$ cat config.mk
export PLATFORM = ihp-sg13g2
export DESIGN_NAME = adc_scan_controller
export DESIGN_NICKNAME = d
export VERILOG_FILES = /design/src/rtl/adc_pkg.sv /design/src/rtl/adc_scan_controller_sck_divider.sv /design/src/rtl/adc_scan_controller.sv
export SDC_FILE = /design/constraint.sdc
export NUM_CORES = 1
export LEC_CHECK = 0
export ABC_AREA = 1
export BUFFER_PORTS_ARGS = -buffer_cell sg13g2_buf_2
export CORE_ASPECT_RATIO = 0.9
export CORE_MARGIN = 20
export CORE_UTILIZATION = 35
export CTS_CLUSTER_SIZE = 8
export DETAILED_ROUTE_END_ITERATION = 10
export GPL_TIMING_DRIVEN = 0
export PLACE_DENSITY_LB_ADDON = 0.15
export SYNTH_ARGS = -nofsm -noshare
export SYNTH_HDL_FRONTEND = slang
export SYNTH_SLANG_ARGS = --single-unit
$ cat constraint.sdc
create_clock -name clk_50 -period 2.26 [get_ports clk_50]
set_input_delay 0.565 -clock clk_50 [delete_from_list [all_inputs] [get_ports clk_50]]
set_output_delay 0.565 -clock clk_50 [all_outputs]
set_load 0.005 [all_outputs]
$ cat src/rtl/adc_pkg.sv
// Shared definitions for the ADC128S022 scan controller: frame geometry,
// line-sensor channel addresses and the scan FSM state encoding.
package adc_pkg;

    localparam int ADC_BITS   = 12;
    localparam int FRAME_BITS = 16;

    localparam logic [2:0] CH5 = 3'd5;
    localparam logic [2:0] CH6 = 3'd6;
    localparam logic [2:0] CH7 = 3'd7;

    typedef enum logic [1:0] {
        ST_IDLE,
        ST_SETUP,
        ST_SHIFT,
        ST_GAP
    } state_e;

    function automatic logic [2:0] next_addr(input logic [2:0] a);
        return (a == CH7) ? CH5 : a + 3'd1;
    endfunction

    function automatic logic [FRAME_BITS-1:0] ctrl_word(input logic [2:0] a);
        return {2'b00, a, 11'b0};
    endfunction

endpackage

$ cat src/rtl/adc_scan_controller_sck_divider.sv
// SCLK half-period divider: counts 0..SCLK_HALF-1 while running and flags the
// wrap cycle; held at zero whenever run_i is low so frames start phase-aligned.
module sck_divider #(
    parameter int SCLK_HALF = 16
) (
    input  logic clk_i,
    input  logic rst_i,
    input  logic run_i,
    output logic tick_o
);

    localparam logic [4:0] LAST = 5'(SCLK_HALF - 1);

    logic [4:0] phase_q, phase_d;

    always_comb begin
        tick_o  = run_i && (phase_q == LAST);
        phase_d = phase_q + 5'd1;
        if (!run_i || tick_o) begin
            phase_d = '0;
        end
    end

    always_ff @(posedge clk_i or posedge rst_i) begin
        if (rst_i) begin
            phase_q <= '0;
        end else begin
            phase_q <= phase_d;
        end
    end

endmodule

$ cat src/rtl/adc_scan_controller.sv
// Continuous SPI scan of ADC128S022 channels 5/6/7 with held parallel results
// and a one-cycle strobe after each complete three-channel scan.
module adc_scan_controller
    import adc_pkg::*;
#(
    parameter int SCLK_HALF = 16,
    parameter int GAP_HALF  = 1
) (
    input  logic                clk_50,
    input  logic                reset,
    input  logic                en,
    output logic                adc_sck,
    output logic                adc_cs_n,
    output logic                din,
    input  logic                dout,
    output logic [ADC_BITS-1:0] d_out_ch5,
    output logic [ADC_BITS-1:0] d_out_ch6,
    output logic [ADC_BITS-1:0] d_out_ch7,
    output logic                scan_done
);

    state_e                state_q, state_d;
    logic [5:0]            half_q, half_d;
    logic [2:0]            addr_q, addr_d;
    logic [2:0]            prev_q, prev_d;
    logic                  primed_q, primed_d;
    logic                  upd_q, upd_d;
    logic [ADC_BITS-1:0]   sr_q, sr_d;
    logic                  sck_q, sck_d;
    logic                  cs_n_q, cs_n_d;
    logic                  din_q, din_d;
    logic [ADC_BITS-1:0]   ch5_q, ch5_d, ch6_q, ch6_d, ch7_q, ch7_d;
    logic                  done_q, done_d;
    logic                  tick;
    logic [5:0]            h_next;
    logic [FRAME_BITS-1:0] ctrl;

    sck_divider #(.SCLK_HALF(SCLK_HALF)) u_div (
        .clk_i  (clk_50),
        .rst_i  (reset),
        .run_i  (state_q != ST_IDLE),
        .tick_o (tick)
    );

    assign h_next = half_q + 6'd1;
    assign ctrl   = ctrl_word(addr_q);

    always_comb begin
        state_d  = state_q;
        half_d   = half_q;
        addr_d   = addr_q;
        prev_d   = prev_q;
        primed_d = primed_q;
        upd_d    = 1'b0;
        sr_d     = sr_q;
        sck_d    = sck_q;
        cs_n_d   = cs_n_q;
        din_d    = din_q;
        ch5_d    = ch5_q;
        ch6_d    = ch6_q;
        ch7_d    = ch7_q;
        done_d   = 1'b0;

        // Result belongs to the address sent one frame earlier (ADC pipelining).
        if (upd_q && primed_q) begin
            case (prev_q)
                CH5:     ch5_d = sr_q;
                CH6:     ch6_d = sr_q;
                CH7: begin
                    ch7_d  = sr_q;
                    done_d = 1'b1;
                end
                default: ;
            endcase
        end

        case (state_q)
            ST_IDLE: begin
                cs_n_d   = 1'b1;
                sck_d    = 1'b1;
                din_d    = 1'b0;
                primed_d = 1'b0;
                half_d   = '0;
                if (en) begin
                    state_d = ST_SETUP;
                    cs_n_d  = 1'b0;
                end
            end
            ST_SETUP: begin
                if (tick) begin
                    state_d = ST_SHIFT;
                    half_d  = 6'd1;
                    sck_d   = 1'b0;
                    din_d   = ctrl[FRAME_BITS-1];
                end
            end
            ST_SHIFT: begin
                if (tick) begin
                    if (half_q == 6'd32) begin
                        state_d  = ST_GAP;
                        half_d   = '0;
                        cs_n_d   = 1'b1;
                        din_d    = 1'b0;
                        prev_d   = addr_q;
                        addr_d   = next_addr(addr_q);
                        primed_d = 1'b1;
                    end else begin
                        half_d = h_next;
                        if (h_next[0]) begin
                            sck_d = 1'b0;
                            din_d = ctrl[4'd15 - h_next[4:1]];
                        end else begin
                            sck_d = 1'b1;
                            // Bits 0..3 are the ADC's leading zeros.
                            if (h_next[5:1] >= 5'd5) begin
                                sr_d = {sr_q[ADC_BITS-2:0], dout};
                            end
                            upd_d = (h_next == 6'd32);
                        end
                    end
                end
            end
            ST_GAP: begin
                if (tick) begin
                    if (half_q == 6'(GAP_HALF - 1)) begin
                        half_d = '0;
                        if (en) begin
                            state_d = ST_SETUP;
                            cs_n_d  = 1'b0;
                        end else begin
                            state_d = ST_IDLE;
                        end
                    end else begin
                        half_d = h_next;
                    end
                end
            end
            default: state_d = ST_IDLE;
        endcase
    end

    always_ff @(posedge clk_50 or posedge reset) begin
        if (reset) begin
            state_q  <= ST_IDLE;
            half_q   <= '0;
            addr_q   <= CH5;
            prev_q   <= CH5;
            primed_q <= 1'b0;
            upd_q    <= 1'b0;
            sr_q     <= '0;
            sck_q    <= 1'b1;
            cs_n_q   <= 1'b1;
            din_q    <= 1'b0;
            ch5_q    <= '0;
            ch6_q    <= '0;
            ch7_q    <= '0;
            done_q   <= 1'b0;
        end else begin
            state_q  <= state_d;
            half_q   <= half_d;
            addr_q   <= addr_d;
            prev_q   <= prev_d;
            primed_q <= primed_d;
            upd_q    <= upd_d;
            sr_q     <= sr_d;
            sck_q    <= sck_d;
            cs_n_q   <= cs_n_d;
            din_q    <= din_d;
            ch5_q    <= ch5_d;
            ch6_q    <= ch6_d;
            ch7_q    <= ch7_d;
            done_q   <= done_d;
        end
    end

    assign adc_sck   = sck_q;
    assign adc_cs_n  = cs_n_q;
    assign din       = din_q;
    assign d_out_ch5 = ch5_q;
    assign d_out_ch6 = ch6_q;
    assign d_out_ch7 = ch7_q;
    assign scan_done = done_q;

endmodule
==> impl_metrics.env, run 1 <==
export IMPL_startpoint_type="register"
export IMPL_drt_vias_per_instance=5.77
export IMPL_placementRows=31
export IMPL_synthCells=337
export IMPL_cts_sinks=73
export IMPL_status="finished, violations left"
export IMPL_max_vdd_ir_drop_uv=7670
export IMPL_core_area_um2=15900
export IMPL_relSlewSlack_pct=87.5
export IMPL_drt_initial_drc_count=75
export IMPL_vias=2459
export IMPL_n_fill_cell=1003
export IMPL_gr_total_overflow=0
export IMPL_postPlaceCellArea_um2=6340
export IMPL_switching_power_w=0.000591
export IMPL_synth_area_um2=5790
export IMPL_ys_seq_area_share_pct=61.8
export IMPL_dpl_hpwl_um=8090
export IMPL_tightest_slew_ps=313
export IMPL_ios=44
export IMPL_fmax_mhz=690
export IMPL_diodes=0
export IMPL_critPathKind="register to register"
export IMPL_period_share_pct=64.2
export IMPL_setup_violations=0
export IMPL_crit_arrival_ps=1660
export IMPL_ys_ff_latch=73
export IMPL_cts_root_buf="buf_4"
export IMPL_crit_family="simple AND/OR/NAND/NOR gates"
export IMPL_tap_cells=0
export IMPL_cts_setup_buffers=0
export IMPL_cp_common_cell="nand2_2"
export IMPL_holdCritPathClass="register to register"
export IMPL_finClkSkew_ps=3.58
export IMPL_yosysTopAreaCell="dfrbpq_1"
export IMPL_post_place_cells=402
export IMPL_grt_pass1_wl_um=17200
export IMPL_hold_buffers=0
export IMPL_period_needed_ps=1450
export IMPL_cts_resized=0
export IMPL_cts_made_buffers=17
export IMPL_final_util_pct=42.7
export IMPL_combPwrFrac_pct=9.6
export IMPL_p_clk_share_pct=28.9
export IMPL_io_buffers=43
export IMPL_power_frac_seq_pct=61.4
export IMPL_wl_per_cell_um=25.4
export IMPL_first_pass_iters=4
export IMPL_cp_max_fo=8
export IMPL_clk_pin_slew_worst_paths_ps=30
export IMPL_ff2ff_setup_slack_ps=810
export IMPL_syn_area_per_cell_um2=17.2
export IMPL_drive_gt1_share_pct=21.1
export IMPL_synth_cell_types=21
export IMPL_gp_congestion=0.486
export IMPL_clk_path_buf_depth=2
export IMPL_synth_flop_cell="dfrbpq_1"
export IMPL_grt_pass1_vias=2656
export IMPL_cp_required_ps=2470
export IMPL_grt_total_usage_pct=5.43
export IMPL_nets=425
export IMPL_stdcell_count=426
export IMPL_synth_top_cell_area_share_pct=61.8
export IMPL_dpl_worst_slack_ps=573
export IMPL_drv_fanout=1
export IMPL_h_tree_depth=4
export IMPL_area_growth_syn_to_layout_pct=16.9
export IMPL_p_int_w=0.00251
export IMPL_yosys_top_cells_area="dfrbpq_1, nand2_1, o21ai_1"
export IMPL_insertion_delay_ps=330
export IMPL_antenna_left=0
export IMPL_end_kind="register"
export IMPL_die_w_um=176
export IMPL_path_cells="inv_1, nor3_1, xnor2_1, nor2b_1, nand2_2, nand2_2, buf_8, buf_1, nand2_2, nand2_1"
export IMPL_hold_viol=0
export IMPL_antenna_found_initial=0
export IMPL_drc=0
export IMPL_max_cap_violations=0
export IMPL_chipHeight_um=162
export IMPL_failed_checks="fanout limit"
export IMPL_rsz0062_at_grt="false"
export IMPL_start_util_pct=36.5
export IMPL_drt_total_wl_um=10800
export IMPL_cpMaxStageDelayCell="buf_1"
export IMPL_dieArea_um2=28400
export IMPL_fin_ws_ps=810
export IMPL_grt_max_degree=17
export IMPL_maxSlewViolCount=0
export IMPL_critPathMaxStageDelay_ps=220
export IMPL_cts_tree="built"
export IMPL_fin_area_um2=6770
export IMPL_sw_frac_of_total_pct=19.1
export IMPL_cp_num_buf_inv=3
export IMPL_cellPowerDensity_nw_per_um2=458
export IMPL_yosys_warnings=1
export IMPL_p_leak_nw=596
export IMPL_synth_nets=341
cells in the mapped netlist (2+ instances only):
cell and instances:
a21oi_1 10, buf_1 8, buf_2 2, buf_8 2, dfrbpq_1 73, inv_1 35, inv_4 2, nand2_1 72
nand2_2 19, nand2b_1 4, nand3_1 21, nor2_1 14, nor2_2 4, nor2b_1 5, nor3_1 4, o21ai_1 54
xnor2_1 4
logic make-up after synthesis:
family                    after synthesis  synth area share, %
buffers and inverters                  49                 5.80
AOI/OAI and AO/OA                      64                 10.0
xor gates and xnor gates                4                 1.00
DFF                                    73                 61.8
and+or+nand+nor                       147                 21.4
area by class of cell:
cell class,count,area (um^2),area share (%)
repair buffers,65,550,8.13
clock inverters,7,38.1,0.563
clock buffers,17,392,5.79
inverters,37,212,3.14
plain buffers,12,123,1.82
multi-input cells,215,1870,27.7
flip-flops and latches,73,3580,52.9
cells in the final DEF, fill, tap and decap left out, drive strengths merged, types with 4 or more instances in the layout:
cell	instances
nand3	21
nor3	5
inv	44
buf	94
nand2b	4
dfrbpq	73
o21ai	54
nand2	91
nor2	18
xnor2	4
a21oi	10
nor2b	5
worst reg2reg max path: stages, from the launching register on:
cell and delay, ps:
dfrbpq_1 210, inv_1 90, nor3_1 180, xnor2_1 130, nor2b_1 120, nand2_2 110
nand2_2 70, buf_8 80, buf_1 220, nand2_2 80, nand2_1 40
sequential cells by signal, indices dropped and copies added (netlist names), 2 cells and up:
name           count
d_out_ch7         12
d_out_ch6         12
u_div.phase_q      5
addr_q             3
half_q             6
sr_q              12
prev_q             3
d_out_ch5         12
state_q            2
worst paths after layout:
kind                         startpoint  cells after the start             to
setup / recovery              half_q[2]                     10        sr_q[1]
hold / removal             d_out_ch7[4]                      2   d_out_ch7[4]
setup reg to reg              half_q[2]                     10        sr_q[1]
hold reg to reg            d_out_ch7[4]                      2   d_out_ch7[4]
max in group asynchronous         reset                      6  d_out_ch6[10]
min in group asynchronous         reset                      4      prev_q[2]
through the flow:
| step | hold slack [ps] | power (W) | setup TNS, ps |
|---|---|---|---|
| 2_1_floorplan | 258 | 0.00213 | 0 |
| 3_3_place_gp | 270 | 0.00222 | -26370 |
| 3_5_place_dp | 275 | 0.00222 | 0 |
| 4_1_cts | 289 | 0.00312 | 0 |
| 5_1_grt | 304 | 0.00322 | 0 |
| 6_report | 287 | 0.00310 | 0 |
power by group through the flow:
stage	Combinational, W	Sequential [W]	Clock (W)
global placement	0.000294	0.00193	0
floorplan	0.000212	0.00191	0
detailed placement	0.000302	0.00192	0
finish	0.000299	0.00190	0.000896
global route	0.000346	0.00191	0.000963
CTS	0.000305	0.00190	0.000914
per-layer routing:
metal / track usage [%] / wire length, um
Metal5: 0 / 0
Metal4: 0 / 39
Metal3: 9.75 / 5440
Metal2: 12.2 / 5340
No activity file was read; power rests on OpenSTA's default activity.
==> run 2, diff against run 1 <==
==> constraint.sdc (replaced) <==
create_clock -name clk_50 -period 1.3 [get_ports clk_50]
set_input_delay 0.325 -clock clk_50 [delete_from_list [all_inputs] [get_ports clk_50]]
set_output_delay 0.325 -clock clk_50 [all_outputs]
set_load 0.005 [all_outputs]
==> impl_metrics.env, run 2 (same netlist as run 1, synthesis figures left out) <==
export IMPL_status="finished, violations left"
export IMPL_diodes=0
export IMPL_vias=2472
export IMPL_period_share_pct=92.2
export IMPL_max_cap_violations=0
export IMPL_grt_pass1_wl_um=17300
export IMPL_n_fill_cell=1001
export IMPL_dieArea_um2=28400
export IMPL_hold_viol=0
export IMPL_cts_sinks=73
export IMPL_final_common_cell="nand2_1"
export IMPL_critPathKind="register to register"
export IMPL_cellPowerDensity_nw_per_um2=785
export IMPL_tap_cells=0
export IMPL_failed_checks="fanout limit"
export IMPL_antenna_found_initial=0
export IMPL_relSlewSlack_pct=89.9
export IMPL_ios=44
export IMPL_maxSlewViolCount=0
export IMPL_tightest_slew_ps=253
export IMPL_cts_root_buf="buf_4"
export IMPL_area_growth_syn_to_layout_pct=19.0
export IMPL_fin_ws_ps=101
export IMPL_grtUsagemetal2_pct=11.8
export IMPL_io_buffers=43
export IMPL_gr_total_overflow=0
export IMPL_use_metal3_pct=9.92
export IMPL_finClkSkew_ps=3.69
export IMPL_antenna_left=0
export IMPL_final_util_pct=43.4
export IMPL_crit_arrival_ps=1410
export IMPL_chipHeight_um=162
export IMPL_cp_required_ps=1510
export IMPL_setup_violations=0
export IMPL_max_vdd_ir_drop_uv=6240
export IMPL_period_needed_ps=1200
export IMPL_start_util_pct=36.5
export IMPL_cts_made_buffers=17
export IMPL_hp_start="dout"
export IMPL_holdCritPathClass="input port to register"
export IMPL_drv_fanout=1
export IMPL_drt_initial_drc_count=83
export IMPL_drt_vias_per_instance=5.70
export IMPL_first_pass_iters=4
export IMPL_metal4_usage_pct=0
export IMPL_cts_tree="built"
export IMPL_insertion_delay_ps=330
export IMPL_postPlaceCellArea_um2=6340
export IMPL_wl_per_cell_um=24.7
export IMPL_drt_total_wl_um=10700
export IMPL_dpl_hpwl_um=8120
export IMPL_tns_ps=0
export IMPL_die_w_um=176
export IMPL_total_power_w=0.00541
export IMPL_r2r_start="u_div.phase_q[0]"
export IMPL_clk_path_buf_depth=2
export IMPL_gp_congestion=0.488
export IMPL_p_leak_nw=590
export IMPL_multiInputGateArea_um2=1900
export IMPL_startpoint_type="register"
export IMPL_clk_pin_slew_worst_paths_ps=30
export IMPL_grt_total_usage_pct=5.40
export IMPL_final_cell_mix="nand2_1, dfrbpq_1, o21ai_1"
export IMPL_fin_area_um2=6890
export IMPL_grt_pass1_vias=2780
export IMPL_h_tree_depth=4
export IMPL_core_area_um2=15900
export IMPL_dpl_worst_slack_ps=-164
export IMPL_fmax_mhz=834
export IMPL_cp_startpoint="u_div.phase_q[0]"
export IMPL_drc=0
export IMPL_grt_busiest_layer="Metal2"
export IMPL_layout_area_seq_um2=3590
export IMPL_cp_max_fo=8
export IMPL_nets=433
export IMPL_hold_buffers=0
export IMPL_placementRows=31
export IMPL_grt_max_degree=17
export IMPL_end_kind="register"
export IMPL_drive_gt1_share_pct=24.7
[run 2: cell count changes in the layout (fill, tap and decap cells not counted), sizes merged]
cell / previous run / this run
buf: 94 / 102
[run 2: power by group]
group / internal (W) / total, W / switching [W]
logic: 0.000189 / 0.000537 / 0.000347
clock network: 0.000942 / 0.00155 / 0.000612
registers: 0.00325 / 0.00332 / 0.0000727
[run 2: final timing paths]
path	to	slack (ps)	cells after the start
setup / recovery	sr_q[6]	100	12
hold / removal	sr_q[0]	170	3
setup reg to reg	sr_q[6]	100	12
hold reg to reg	u_div.phase_q[0]	270	1
max in group asynchronous	d_out_ch7[4]	230	6
min in group asynchronous	prev_q[2]	380	3
[run 2: timing repair]
action,4_1_cts,5_1_grt
gates cloned,0,0
setup endpoints to repair,11,15
gates resized for setup,7,12
setup buffers,2,6
pin swaps,1,9
[run 2: final cells by class]
type	instances	area share [%]
sequential	73	52.1
multi-input combinational	215	27.5
buffer	12	1.79
timing repair buffer	73	9.22
clock inverter	7	0.553
inverter	37	3.13
clock buffer	17	5.69
[run 2: worst max-delay path: stages (launching register included)]
cell,delay [ps]
dfrbpq_2,200
nand2_2,60
inv_4,40
nand2_2,50
nor2_2,90
nand2_2,110
inv_4,40
nand2_2,50
nor2_2,110
buf_8,100
buf_4,100
nand3_1,90
nand2_1,50
[run 2: layer usage]
layer	up-vias	wire length (um)
Metal5	-	5
Metal1	1334	-
Metal2	1118	5260
Metal4	2	58
Metal3	18	5420
[run 2: through the flow]
stage          hold slack [ps]  instances
5_1_grt                    151        434
3_3_place_gp               270        380
2_1_floorplan              258        337
6_report                   172        434
3_5_place_dp               280        402
4_1_cts                    158        428
